$ cat config.mk
export PLATFORM = asap7
export DESIGN_NAME = vec_issue_queue
export DESIGN_NICKNAME = d
export VERILOG_FILES = /design/src/rtl/vec_pkg.sv /design/src/rtl/vec_instr_fifo.sv /design/src/rtl/vec_issue_queue.sv
export SDC_FILE = /design/constraint.sdc
export NUM_CORES = 1
export LEC_CHECK = 0
export BUFFER_PORTS_ARGS = -buffer_cell BUFx2_ASAP7_75t_R
export CELL_PAD_IN_SITES_DETAIL_PLACEMENT = 2
export CELL_PAD_IN_SITES_GLOBAL_PLACEMENT = 2
export CORE_ASPECT_RATIO = 0.5
export CORE_MARGIN = 1
export CORE_UTILIZATION = 36
export CORNER = TC
export CTS_CLUSTER_SIZE = 12
export DETAILED_ROUTE_END_ITERATION = 7
export GPL_ROUTABILITY_DRIVEN = 0
export PLACE_DENSITY = 0.86
export SETUP_SLACK_MARGIN = 15.0
export SYNTH_ARGS = -nofsm -noshare
export SYNTH_HDL_FRONTEND = slang
export SYNTH_SLANG_ARGS = --single-unit
$ cat constraint.sdc
# times in ps, capacitances in fF
create_clock -name clk_i -period 320 [get_ports clk_i]
set_input_delay 32 -clock clk_i [delete_from_list [all_inputs] [get_ports clk_i]]
set_output_delay 32 -clock clk_i [all_outputs]
set_load 2 [all_outputs]
$ cat src/rtl/vec_pkg.sv
// vec_pkg: opcodes, issue FSM states and opcode legality shared by the issue queue.
package vec_pkg;
  typedef enum logic [3:0] {
    e_add = 4'h0, e_sub = 4'h1, e_mul = 4'h2, e_fma = 4'h3,
    e_sadd = 4'h4, e_ssub = 4'h5, e_smul = 4'h6,
    e_read = 4'h8, e_write = 4'h9
  } op_e;
  typedef enum logic [1:0] {IDLE, ISSUE, WAIT} state_e;
  function automatic logic is_legal_op(input logic [3:0] op);
    return op inside {e_add, e_sub, e_mul, e_fma, e_sadd, e_ssub, e_smul, e_read, e_write};
  endfunction
endpackage

$ cat src/rtl/vec_instr_fifo.sv
// vec_instr_fifo: circular FIFO; wrap-bit pointers distinguish full from empty.
module vec_instr_fifo #(
  parameter int width_p = 36,
  parameter int els_p = 4,
  localparam int pw_lp = $clog2(els_p)
) (
  input  logic               clk_i,
  input  logic               reset_n_i,
  input  logic [width_p-1:0] data_i,
  input  logic               v_i,
  input  logic               yumi_i,
  output logic [width_p-1:0] data_o,
  output logic               full_o,
  output logic               empty_o
);
  logic [width_p-1:0] mem_r [els_p];
  logic [pw_lp:0] wp_r, rp_r;
  logic enq;
  assign empty_o = wp_r == rp_r;
  assign full_o = (wp_r[pw_lp] != rp_r[pw_lp]) && (wp_r[pw_lp-1:0] == rp_r[pw_lp-1:0]);
  assign enq = v_i && !full_o;
  assign data_o = mem_r[rp_r[pw_lp-1:0]];
  always_ff @(posedge clk_i) if (enq) mem_r[wp_r[pw_lp-1:0]] <= data_i;
  always_ff @(posedge clk_i or negedge reset_n_i)
    if (!reset_n_i) begin
      wp_r <= '0;
      rp_r <= '0;
    end else begin
      if (enq) wp_r <= wp_r + (pw_lp+1)'(1);
      if (yumi_i) rp_r <= rp_r + (pw_lp+1)'(1);
    end
endmodule

$ cat src/rtl/vec_issue_queue.sv
// vec_issue_queue: buffers packed vector instructions, drops illegal opcodes and
// issues one at a time, waiting for the unit's done before the next.
module vec_issue_queue import vec_pkg::*; #(
  parameter int els_p = 8,
  parameter int vlen_p = 4,
  parameter int vdw_p = 4,
  parameter int fifo_els_p = 4,
  localparam int aw_lp = (els_p > 1) ? $clog2(els_p) : 1,
  localparam int wd_lp = vlen_p * vdw_p,
  localparam int instr_width_lp = 4 + 4*aw_lp + vdw_p + wd_lp
) (
  input  logic                      clk_i,
  input  logic                      reset_n_i,
  input  logic [instr_width_lp-1:0] instr_i,
  input  logic                      v_i,
  output logic                      ready_o,
  output logic [3:0]                op_o,
  output logic [aw_lp-1:0]          addrA_o,
  output logic [aw_lp-1:0]          addrB_o,
  output logic [aw_lp-1:0]          addrC_o,
  output logic [aw_lp-1:0]          addrD_o,
  output logic [vdw_p-1:0]          scalar_o,
  output logic [wd_lp-1:0]          w_data_o,
  output logic                      issue_v_o,
  input  logic                      unit_ready_i,
  input  logic                      unit_done_i,
  output logic                      busy_o,
  output logic                      illegal_o,
  output logic [15:0]               issued_count_o
);
  logic [instr_width_lp-1:0] head;
  logic full, empty, legal, pop;
  state_e state_r, state_n;
  vec_instr_fifo #(.width_p(instr_width_lp), .els_p(fifo_els_p)) fifo (
    .clk_i, .reset_n_i, .data_i(instr_i), .v_i, .yumi_i(pop),
    .data_o(head), .full_o(full), .empty_o(empty)
  );
  assign legal = is_legal_op(head[instr_width_lp-1 -: 4]);
  // Illegal heads are discarded even while the unit is not ready.
  assign pop = state_r == IDLE && !empty && (!legal || unit_ready_i);
  assign ready_o = !full;
  assign issue_v_o = state_r == ISSUE;
  assign busy_o = state_r != IDLE || !empty;
  always_comb
    state_n = state_r == IDLE  ? ((!empty && legal && unit_ready_i) ? ISSUE : IDLE) :
              state_r == ISSUE ? WAIT :
              (unit_done_i ? IDLE : WAIT);
  always_ff @(posedge clk_i or negedge reset_n_i)
    if (!reset_n_i) begin
      state_r <= IDLE;
      {op_o, addrD_o, addrA_o, addrB_o, addrC_o, scalar_o, w_data_o} <= '0;
      issued_count_o <= '0;
      illegal_o <= 1'b0;
    end else begin
      state_r <= state_n;
      if (pop && legal) {op_o, addrD_o, addrA_o, addrB_o, addrC_o, scalar_o, w_data_o} <= head;
      if (issue_v_o) issued_count_o <= issued_count_o + 16'd1;
      if (pop && !legal) illegal_o <= 1'b1;
    end
endmodule

# ---- Word level (Yosys, flattened, before mapping)
# Memory sizes are Yosys's and may differ from the RTL's.
# Cells that the tools add are included.
dict set report totals {
  ramBits 144
  memories 1
  regBits 61
  out_inout_bits 56
  word_cells 51
  input_bits 41
}
# memory words width rd rd_ports_with_merged_regs write_ports line_no
set mem_list {}
lappend mem_list {fifo.mem_r 4 36 1 0 1 vec_instr_fifo.sv:16} ;# logic [width_p-1:0] mem_r [els_p];
dict set report op_classes {
  mux 6
  eq_ne 12
  reduce_logical 17
  n_addsub 3
}
# operator n
set op_table {}
lappend op_table {{16-bit by 1-bit adder with 16-bit output (second input constant)} 1}
lappend op_table {{4-bit by 3-bit equality test with 1-bit output (second input constant)} 3}
lappend op_table {{9-bit nonzero test} 1}
lappend op_table {{4-bit by 2-bit equality test with 1-bit output (second input constant)} 2}
lappend op_table {{4-bit equality test (second input constant)} 2}
lappend op_table {{1-bit logical AND} 8}
lappend op_table {{3-bit by 1-bit adder with 3-bit output (second input constant)} 2}
lappend op_table {{2-bit two-way mux} 3}
lappend op_table {{4-bit by 1-bit equality test with 1-bit output (second input constant)} 1}
lappend op_table {{4-bit logical NOT} 1}
lappend op_table {{3-bit equality test} 1}
lappend op_table {{1-bit logical NOT} 3}
lappend op_table {{1-bit two-way mux} 3}
lappend op_table {{2-bit by 1-bit equality test with 1-bit output (second input constant)} 1}
lappend op_table {{2-bit equality test} 1}
lappend op_table {{2-bit logical NOT} 1}
lappend op_table {{1-bit logical OR} 2}
lappend op_table {{2-bit nonzero test} 1}
lappend op_table {{1-bit != test} 1}

# ---- Longest topological paths before layout
# Gate-level depths: netlist of the first run.
# An unclocked memory read counts as a cell.
dict set report logic_depth {
  depth_word 7
  depth_mapped 8
}

# ---- Hierarchy
# Synthesis of the first run repeated with hierarchy kept, for this count alone.
dict set report unflattened {
  cells_unflattened 1072
  area_unflattened_um2 138.291
}
# mod cells_each area_each_um2 n_inst
set by_module_without_submodules {}
lappend by_module_without_submodules {vec_instr_fifo 824 101.681 1}
lappend by_module_without_submodules {vec_issue_queue 248 36.610 1}

# ---- Least setup slack after synthesis of the first run
# No wires, ideal clock.
dict set report synth_timing {
  path_kind {register to register}
  start {register state_r[1]}
  end {register issued_count_o[13]}
  path_slack_ps -27.3
  stages_incl_launch_ff 8
  n_path_buf 1
  synth_period_minus_slack_ps 347.3
  setup_time_ps 26.5
  t_arrival_ps 320.9
  t_required_ps 293.5
  path_cell_list {DFFASRHQNx1 INVx2 OR4x1 OR5x1 OR5x1 BUFx3 OR4x1 XNOR2x1}
}
dict set report synth_via {
  elab_chain_cells 1
}
# element line_no
set synth_lines {}
lappend synth_lines {{start, declared} vec_issue_queue.sv:33} ;# state_e state_r, state_n;
lappend synth_lines {{start signal, assigned} vec_issue_queue.sv:55} ;# state_r <= state_n;
lappend synth_lines {{2-bit by 1-bit equality test with 1-bit output} vec_issue_queue.sv:42} ;# assign issue_v_o = state_r == ISSUE;
lappend synth_lines {{end signal, assigned} vec_issue_queue.sv:57} ;# if (issue_v_o) issued_count_o <= issued_count_o + 16'd1;
lappend synth_lines {{end, declared} vec_issue_queue.sv:29} ;# output logic [15:0] issued_count_o
# No other way between the ends.
# A chain may end at the register's enable or synchronous reset.

# ---- Worst setup path after layout of the first run
dict set report layout_timing {
  start {register fifo.rp_r[1]}
  end {register addrB_o[1]}
}
dict set report layout_via {
  elab_chain_cells 7
  elab_cells_between_ends 18
}
# element line_no
set layout_lines {}
lappend layout_lines {{start, declared} vec_instr_fifo.sv:17} ;# logic [pw_lp:0] wp_r, rp_r;
lappend layout_lines {{start signal, assigned} vec_instr_fifo.sv:30} ;# if (yumi_i) rp_r <= rp_r + (pw_lp+1)'(1);
lappend layout_lines {{memory 4 x 36 bit} --}
lappend layout_lines {{4-bit by 1-bit equality test with 1-bit output, or another cell as far along} vec_pkg.sv:10} ;# return op inside {e_add, e_sub, e_mul, e_fma, e_sadd, e_ssub, e_smul, e_read, e_write};
lappend layout_lines {{9-bit nonzero test} vec_pkg.sv:10}
lappend layout_lines {{1-bit logical NOT} vec_issue_queue.sv:40} ;# assign pop = state_r == IDLE && !empty && (!legal || unit_ready_i);
lappend layout_lines {{1-bit logical OR} vec_issue_queue.sv:40}
lappend layout_lines {{1-bit logical AND} vec_issue_queue.sv:40}
lappend layout_lines {{1-bit logical AND} vec_issue_queue.sv:56} ;# if (pop && legal) {op_o, addrD_o, addrA_o, addrB_o, addrC_o, scalar_o, w_data_o} <= head;
lappend layout_lines {{end signal, assigned} vec_issue_queue.sv:51} ;# {op_o, addrD_o, addrA_o, addrB_o, addrC_o, scalar_o, w_data_o} <= '0;
lappend layout_lines {{end signal, assigned} vec_issue_queue.sv:56}
lappend layout_lines {{end, declared} vec_issue_queue.sv:19} ;# output logic [aw_lp-1:0] addrB_o,
# Several ways; a longest one is shown, not always the timed one.

==> flow_metrics.tcl, run 1 <==
set metrics [dict create \
    slew_headroom 0.205 \
    powerDensity_mw_per_mm2 29900 \
    dr_wl_m3_mm 2.58 \
    rsz0062_at_grt "true" \
    grtUsageTotal 0.0996 \
    yosysSeqAreaShare 0.500 \
    cts_buffer_depth 3 \
    clk_latency_ps 92 \
    wl_mm 5.08 \
    grt_max_degree 81 \
    post_dp_cell_area_um2 143 \
    skew_ps 10.0 \
    critPathCaptureType "flop" \
    cp_max_fo 80 \
    setup_viol 187 \
    r2r-start "fifo.rp_r[1]" \
    wl_m4_um 553 \
    num_vias 11100 \
    hpwl_mm 1.91 \
    core-area_um2 355 \
    portBuffers 96 \
    ios 97 \
    ir_drop_mv 8.56 \
    die_h_um 15.4 \
    rows 49 \
    wl_per_cell_um 3.60 \
    synth_commonest_cells "AO21x1 (148), NOR2x1 (148), DFFHQNx1 (144)" \
    violations "setup timing" \
    tritoncts "done" \
    maxCapViolations 0 \
    fmax_mhz 2640 \
    ant_nets 0 \
    drtIter0Drc 264 \
    yosysTopAreaCell "DFFHQNx1" \
    area_growth_pct 36.0 \
    stdcell_area_um2 177 \
    antennaDiodeCount 0 \
    fin_tns_setup_ps -3440 \
    grt_pass1_vias 9926 \
    grt_overflow 0 \
    firstDrtPassIters 4 \
    top_layer "M5" \
    synthFlopType "DFFHQNx1" \
    leakage_nw 160 \
    final.setup.worst_slack_ps -58.4 \
    ys_warn_count 1 \
    dp.cells 1223 \
    period_minus_slack_ps 378 \
    maxSlewViolCount 0 \
    cts_sinks 205 \
    htreeDepth 1 \
    crit_type "reg -> reg" \
    syn_area_um2 130 \
    grt_pass1_wl_mm 5.70 \
    vias_per_cell 7.87 \
    ys_types 27 \
    final_net_count 1315 \
    fin_util 0.499 \
    status "finished with violations" \
    cts_root_buffer "BUFx8" \
    drc_errors 0 \
    arrival_ps 449 \
    holdCritPathClass "in -> reg" \
    synth_top_area_frac 0.322 \
    synth-async-reset-ratio 0.298 \
    initial_core_util 0.367 \
    clkSlewWorstSetupHoldPaths_ps 15 \
    crit_required_ps 391 \
    die_w_um 28.9 \
    finalNonFillerCells 1410 \
    m2_length_mm 1.78 \
    fin_crit_sh 1.18 \
    netlist_top_cells_area "DFFHQNx1 (32%), DFFASRHQNx1 (18%), AO21x1 (9.9%)" \
    finalHoldViolCount 0 \
    synthCells 968 \
    drive_gt1_frac 0.451 \
    die-area_um2 446 \
    worstMarginPinSlew_ps 254 \
    avgSynthCellArea_um2 0.135 \
    worstHoldStart "instr_i[22]" \
    cp-startpoint "fifo.rp_r[1]" \
    yosys_register_bits 205 \
    cp-start-kind "flop" \
    cts_inserted_buffers 21 \
]
==> power breakdown <==
group	internal [mW]	leakage, nW	switching, mW
Clock	0.460	11.2	0.337
Combinational	1.41	105	1.31
Sequential	1.41	43.8	0.371
==> critical path: stages (launching register included) <==
cell	delay (ps)
DFFASRHQNx1	75
BUFx3	31
BUFx3	19
BUFx6f	28
NAND2x1	52
OA211x2	37
OR3x1	20
OA21x2	21
==> sequential cells by signal (all words and copies together) (netlist names) <==
signal,cells
addrD_o,3
illegal_o,1
issued_count_o,16
fifo.wp_r,3
scalar_o,4
fifo.mem_r,144
state_r,2
w_data_o,16
fifo.rp_r,3
addrC_o,3
addrA_o,3
op_o,4
addrB_o,3
==> cells in the final DEF (no fill, tap or decap), types with 2 or more instances in the layout <==
cell and count:
BUFx2 191, BUFx12f 34, NAND2x1 70, BUFx4f 3, TIEHIx1 61, DFFASRHQNx1 61
OA211x2 73, INVx4 2, BUFx6f 28, BUFx3 34, INVx8 4, NOR2x1 41
OR4x1 4, OA21x2 38, NOR2x2 107, OR3x1 40, INVx1 128, AND3x4 3
AND2x4 3, BUFx8 3, OAI21x1 3, OR5x1 3, AND2x2 5, NAND2x2 2
AO21x1 147, BUFx16f 20, AND2x6 2, DFFHQNx1 144, XNOR2x2 18, XOR2x2 3
==> final cells by class <==
type	count	area, um2
clock buffer	34	7.25
clock inverter	2	0.292
fill	2126	178
inverter	131	5.88
multi-input combinational	571	62.0
sequential	205	65.1
tap	123	3.59
tie	61	2.67
timing repair buffer	280	30.0
timing repair inverter	3	0.321
==> routing by layer <==
layer  up-vias  track usage
M3         855        0.227
M1        3678            -
M2        6389        0.214
M6           0            0
M5           0       0.0227
M4         168       0.0148
M7           -            0
==> through the flow <==
step	hold WS, ps	setup WS (ps)	power, mW
2_1_floorplan	10.8	-19.5	3.33
4_1_cts	0.00520	-8.07	4.55
3_5_place_dp	45.8	-15.6	3.66
3_3_place_gp	45.8	-12.5	3.60
6_report	2.81	-58.4	5.30
5_1_grt	0.599	-44.2	5.41
==> path summary, 6_finish.rpt <==
| kind | endpoint | slack [ps] | cells past startpoint |
|---|---|---|---|
| min in group asynchronous | fifo.rp_r[0] | 9 | 5 |
| worst min-delay path | fifo.mem_r[2][22] | 3 | 4 |
| worst min register to register | w_data_o[12] | 74 | 2 |
| worst max register to register | addrB_o[1] | -58 | 7 |
| worst max-delay path | addrB_o[1] | -58 | 7 |
| max in group asynchronous | w_data_o[13] | 209 | 6 |
==> cell families after synthesis <==
| group | synth area share |
|---|---|
| DFF | 0.500 |
| and+or+nand+nor | 0.190 |
| buffers and inverters | 0.0790 |
| xor gates and xnor gates | 0.0272 |
| AOI/OAI and AO/OA | 0.203 |
| other | 0.000336 |
==> timing repair <==
item	in CTS	in global routing
endpoints found under the hold margin	207	1
endpoints found under the setup margin	188	189
resized for setup	35	207
hold buffers	82	1
pin swaps	8	21
gates cloned	6	32
setup buffers	8	24
Power figures use the tool's default switching activity.
==> inputs of run 2 (changes only) <==
- CORE_UTILIZATION: 36 -> 40
- PLACE_DENSITY: 0.86 -> 0.9
- clock period: 320 -> 410 ps (I/O delays scaled with it)
==> run 2 against run 1 <==
Against the previous run: the run now ends clean; worst hold slack improved by 0.96 ps; sequential share of layout area grew 5.4 points; cell count decreased by 6.7%; wire length fell by 31%; critical path depth increased by 1; clock skew down 0.80 ps; count of clock-buffer cells in the layout unchanged; largest power group unchanged; non-clock buffer count is 83 lower; die area down 9.0%; critical path type unchanged; largest cell class unchanged; utilization shrank 1.1 points.
==> flow_metrics.tcl, run 2 (same netlist as run 1, synthesis figures left out) <==
set metrics [dict create \
    cp_max_fo 30 \
    firstDrtPassIters 3 \
    arrival_ps 470 \
    maxSlewViolCount 0 \
    portBuffers 96 \
    cts_root_buffer "BUFx8" \
    wl_m4_um 218 \
    critPathCaptureType "flop" \
    cts_inserted_buffers 21 \
    finalHoldViolCount 0 \
    antennaDiodeCount 0 \
    die_w_um 27.5 \
    swShare 0.357 \
    ant_nets 0 \
    wl_per_cell_um 2.66 \
    die_h_um 14.8 \
    seqPwrFrac 0.380 \
    fmax_mhz 2550 \
    final_common_cell "BUFx2" \
    drc_errors 0 \
    period_minus_slack_ps 393 \
    maxCapViolations 0 \
    r2r_setup_slack_ps 17 \
    cell_internal_pwr_mw 2.24 \
    vias_per_cell 7.28 \
    p_sw_mw 1.24 \
    tritoncts "done" \
    rsz0062_at_grt "true" \
    grt_pass1_vias 9575 \
    skew_ps 9.21 \
    largest_register_ffs 144 \
    grt_pass1_wl_mm 5.38 \
    ios 97 \
    fin_tns_setup_ps 0 \
    hpwl_mm 1.86 \
    clkSlewWorstSetupHoldPaths_ps 12 \
    drive_gt1_frac 0.317 \
    initial_core_util 0.411 \
    area_growth_pct 18.6 \
    crit_type "reg -> reg" \
    drtIter0Drc 195 \
    setup_viol 0 \
    status "complete, no violations" \
    stdcell_area_um2 154 \
    m2_length_mm 1.28 \
    leakage_nw 119 \
    fin_util 0.488 \
    clk_latency_ps 90 \
    slew_headroom 0.321 \
    grt_max_degree 65 \
    cts_setup_buffers 0 \
    rows 46 \
    final_net_count 1227 \
    post_dp_cell_area_um2 141 \
    holdCritPathClass "in -> reg" \
    cts_sinks 205 \
    cp-start-kind "flop" \
    worstMarginPinSlew_ps 217 \
    core-area_um2 317 \
    slowest_delay_ps 74 \
    cts_buffer_depth 3 \
    die-area_um2 406 \
    dp_slack_ps 41.0 \
    finalPower_mw 3.48 \
    htreeDepth 1 \
    final.setup.worst_slack_ps 17.3 \
    ir_drop_mv 6.50 \
    dr_wl_m3_mm 1.88 \
    num_vias 9576 \
    grt_overflow 0 \
    p_comb_frac 0.446 \
    grtUsageTotal 0.104 \
    powerDensity_mw_per_mm2 22500 \
    fin_crit_sh 0.958 \
    clockPowerShare 0.174 \
    layout_common_cells "BUFx2 (189), NOR2x1 (148), AO21x1 (148)" \
    cp_slowest_cell "DFFASRHQNx1" \
    crit_required_ps 487 \
    crit_path_cell_trace "BUFx3, XOR2x2, OR3x1, AND3x1, AND2x2, BUFx10, NOR2x1, AO21x1" \
    wl_mm 3.50 \
]
run 2: cell types whose count changed in the layout (fill, tap and decap cells not counted), sizes merged:
cell / before / now
BUF: 314 / 231
INV: 136 / 133
AND2: 10 / 8
run 2: final timing paths:
kind / from / end / cells after the start
min in group asynchronous: reset_n_i / addrD_o[2] / 3
setup reg to reg: fifo.rp_r[0] / fifo.mem_r[1][15] / 8
max in group asynchronous: reset_n_i / w_data_o[0] / 3
hold / removal: v_i / fifo.wp_r[1] / 3
hold reg to reg: illegal_o / illegal_o / 2
setup / recovery: fifo.rp_r[0] / fifo.mem_r[1][15] / 8
run 2: repair_timing:
action / 4_1_cts / 5_1_grt
hold endpoints to repair: 168 / 0
gates resized for setup: 0 / 1
hold buffers: 80 / 0
endpoints found under the setup margin: 0 / 32
run 2: layout make-up:
cell class / instances / area (um2)
clock buffers: 34 / 7.25
clock inverters: 2 / 0.292
fillers: 1947 / 162
inverters: 131 / 5.77
multi-input cells: 569 / 54.8
flip-flops and latches: 205 / 65.1
well taps: 116 / 3.38
tie cells: 61 / 2.67
repair buffers: 197 / 15.2
run 2: worst max-delay path, delay by kind of cell, from the launching register on:
kind	cells	cell delay [ps]
AO/OA/AOI/OAI	1	27
XOR/XNOR	1	45
buffers and inverters	2	79
flip-flops	1	74
AND/OR/NAND/NOR	4	129
run 2: stage by stage:
step                      std cells  hold slack (ps)
final                          1315             3.77
after global routing           1315            0.934
after CTS                      1315            0.791
after detailed placement       1199             55.5
after global placement         1199             55.1
after floorplan                1028             19.8
run 2: per-layer routing:
| metal | track usage | up-vias | part of all wire |
|---|---|---|---|
| M7 | 0 | - | 0 |
| M6 | 0 | 0 | 0 |
| M5 | 0.0213 | 0 | 0.034 |
| M4 | 0.0177 | 121 | 0.062 |
| M3 | 0.242 | 455 | 0.54 |
| M2 | 0.217 | 5499 | 0.37 |
| M1 | - | 3501 | - |
run 2: power by group through the flow:
| stage | combinational, mW | sequential, mW | clock (mW) |
|---|---|---|---|
| 3_5_place_dp | 1.49 | 1.32 | 0 |
| 6_report | 1.55 | 1.32 | 0.607 |
| 3_3_place_gp | 1.45 | 1.31 | 0 |
| 5_1_grt | 1.62 | 1.34 | 0.628 |
| 4_1_cts | 1.52 | 1.31 | 0.604 |
| 2_1_floorplan | 1.27 | 1.30 | 0 |
==> inputs of run 3 (changes only) <==
- RECOVER_POWER: default -> 50
==> run 3 against run 2 <==
Against the previous run: count of clock-buffer cells in the layout did not move; non-clock buffer count did not move; die area did not move; via count fell by 0.13%; critical endpoint unchanged.
==> flow_metrics.tcl, run 3 (same netlist as run 1, synthesis figures left out) <==
set metrics [dict create \
    tritoncts "done" \
    firstDrtPassIters 4 \
    period_minus_slack_ps 392 \
    crit_required_ps 487 \
    skew_ps 9.49 \
    r2r-start "fifo.rp_r[0]" \
    wl_mm 3.50 \
    seqPwrFrac 0.380 \
    rows 46 \
    cts_sinks 205 \
    post_dp_cell_area_um2 141 \
    dp_slack_ps 41.0 \
    finalNonFillerCells 1315 \
    holdCritPathClass "in -> reg" \
    stdcell_area_um2 154 \
    die_w_um 27.5 \
    powerDensity_mw_per_mm2 22500 \
    worstReg2RegEnd "fifo.mem_r[1][15]" \
    slew_headroom 0.325 \
    clockPowerShare 0.175 \
    ios 97 \
    core-area_um2 317 \
    drtIter0Drc 185 \
    swShare 0.357 \
    cp_max_fo 30 \
    final_common_cell "BUFx2" \
    hpwl_mm 1.86 \
    wl_per_cell_um 2.66 \
    die_h_um 14.8 \
    p_comb_frac 0.445 \
    status "complete, no violations" \
    grtUsagem2 0.217 \
    busiest_layer "M3" \
    vias_per_cell 7.27 \
    critPathCaptureType "flop" \
    initial_core_util 0.411 \
    cell_internal_pwr_mw 2.23 \
    grt_overflow 0 \
    setup_viol 0 \
    fin_hold_ws_ps 3.57 \
    antennaDiodeCount 0 \
    grt_max_degree 65 \
    hold_end "fifo.wp_r[1]" \
    leakage_nw 119 \
    fin_util 0.487 \
    grt_pass1_vias 9575 \
    dp.cells 1199 \
    reg2reg_depth 8 \
    crit_type "reg -> reg" \
    final_net_count 1227 \
    ant_nets 0 \
    drive_gt1_frac 0.316 \
    grt_pass1_wl_mm 5.38 \
    num_vias 9564 \
    rsz0062_at_grt "true" \
    worstMarginPinSlew_ps 216 \
    grt_use_m3 0.242 \
    cts_root_buffer "BUFx8" \
    htreeDepth 1 \
    area_growth_pct 18.4 \
    clkSlewWorstSetupHoldPaths_ps 12 \
    p_sw_mw 1.24 \
    portBuffers 96 \
    grtUsageTotal 0.104 \
    fin_crit_sh 0.955 \
    layout_common_cells "BUFx2 (193), NOR2x1 (148), AO21x1 (148)" \
    clk_latency_ps 90 \
    worstHoldStart "v_i" \
    drc_errors 0 \
    grt_util_m4 0.0177 \
    finalHoldViolCount 0 \
    ir_drop_mv 6.50 \
    r2r_setup_slack_ps 18 \
    fin_tns_setup_ps 0 \
    maxSlewViolCount 0 \
    cts_buffer_depth 3 \
    fmax_mhz 2550 \
    die-area_um2 406 \
    maxCapViolations 0 \
    whs_path_depth 3 \
    largest_register_ffs 144 \
    cts_inserted_buffers 21 \
    final.setup.worst_slack_ps 18.5 \
    arrival_ps 468 \
    cp-start-kind "flop" \
    finalPower_mw 3.48 \
]
==> run 3: cell count changes in the layout (fill, tap and decap cells not counted) <==
cell    previous run  this run
BUFx3             13        11
INVx2              3         2
BUFx6f             7         5
INVx1            128       129
BUFx2            189       193
==> run 3: worst max-delay path, cell delays in order (launching register included) <==
cell	delay [ps]
DFFASRHQNx1	74
BUFx3	42
XOR2x2	45
OR3x1	25
AND3x1	36
AND2x2	44
BUFx10	37
NOR2x1	23
AO21x1	27
==> run 3: per-layer routing <==
metal / wire length, um / vias to the layer above
M1: - / 3501
M2: 1290 / 5492
M3: 1880 / 448
M4: 212 / 123
M5: 121 / 0
M6: 0 / 0
M7: 0 / -
==> run 3: layout make-up <==
type | count | area, um2
well taps | 116 | 3.38
fillers | 1951 | 162
inverters | 131 | 5.76
flip-flops and latches | 205 | 65.1
tie cells | 61 | 2.67
clock buffers | 34 | 7.25
repair buffers | 197 | 15.0
multi-input cells | 569 | 54.8
clock inverters | 2 | 0.292
==> run 3: how the worst max path moves through the flow <==
stage                 startpoint                  to  slack (ps)  depth (start not counted)
finish              fifo.rp_r[0]   fifo.mem_r[1][15]          18                          8
detailed placement  fifo.rp_r[0]         w_data_o[9]          41                          7
floorplan             state_r[1]  issued_count_o[13]          63                          7
CTS                 fifo.rp_r[0]          addrA_o[2]          31                          7
global placement    fifo.rp_r[0]         w_data_o[8]          51                          7
global route        fifo.rp_r[0]    fifo.mem_r[1][2]          10                          8
==> run 3: repair_timing <==
action                                 4_1_cts  5_1_grt
hold buffers                                80        0
resized for setup                            0        1
endpoints found under the hold margin      168        0
setup endpoints to repair                    0       32
setup buffers                                0        0
==> run 3: power by group through the flow <==
| stage | clock network (mW) | registers (mW) | logic, mW |
|---|---|---|---|
| floorplan | 0 | 1.30 | 1.27 |
| global placement | 0 | 1.31 | 1.45 |
| detailed placement | 0 | 1.32 | 1.49 |
| CTS | 0.604 | 1.31 | 1.52 |
| global route | 0.628 | 1.34 | 1.62 |
| finish | 0.607 | 1.32 | 1.55 |
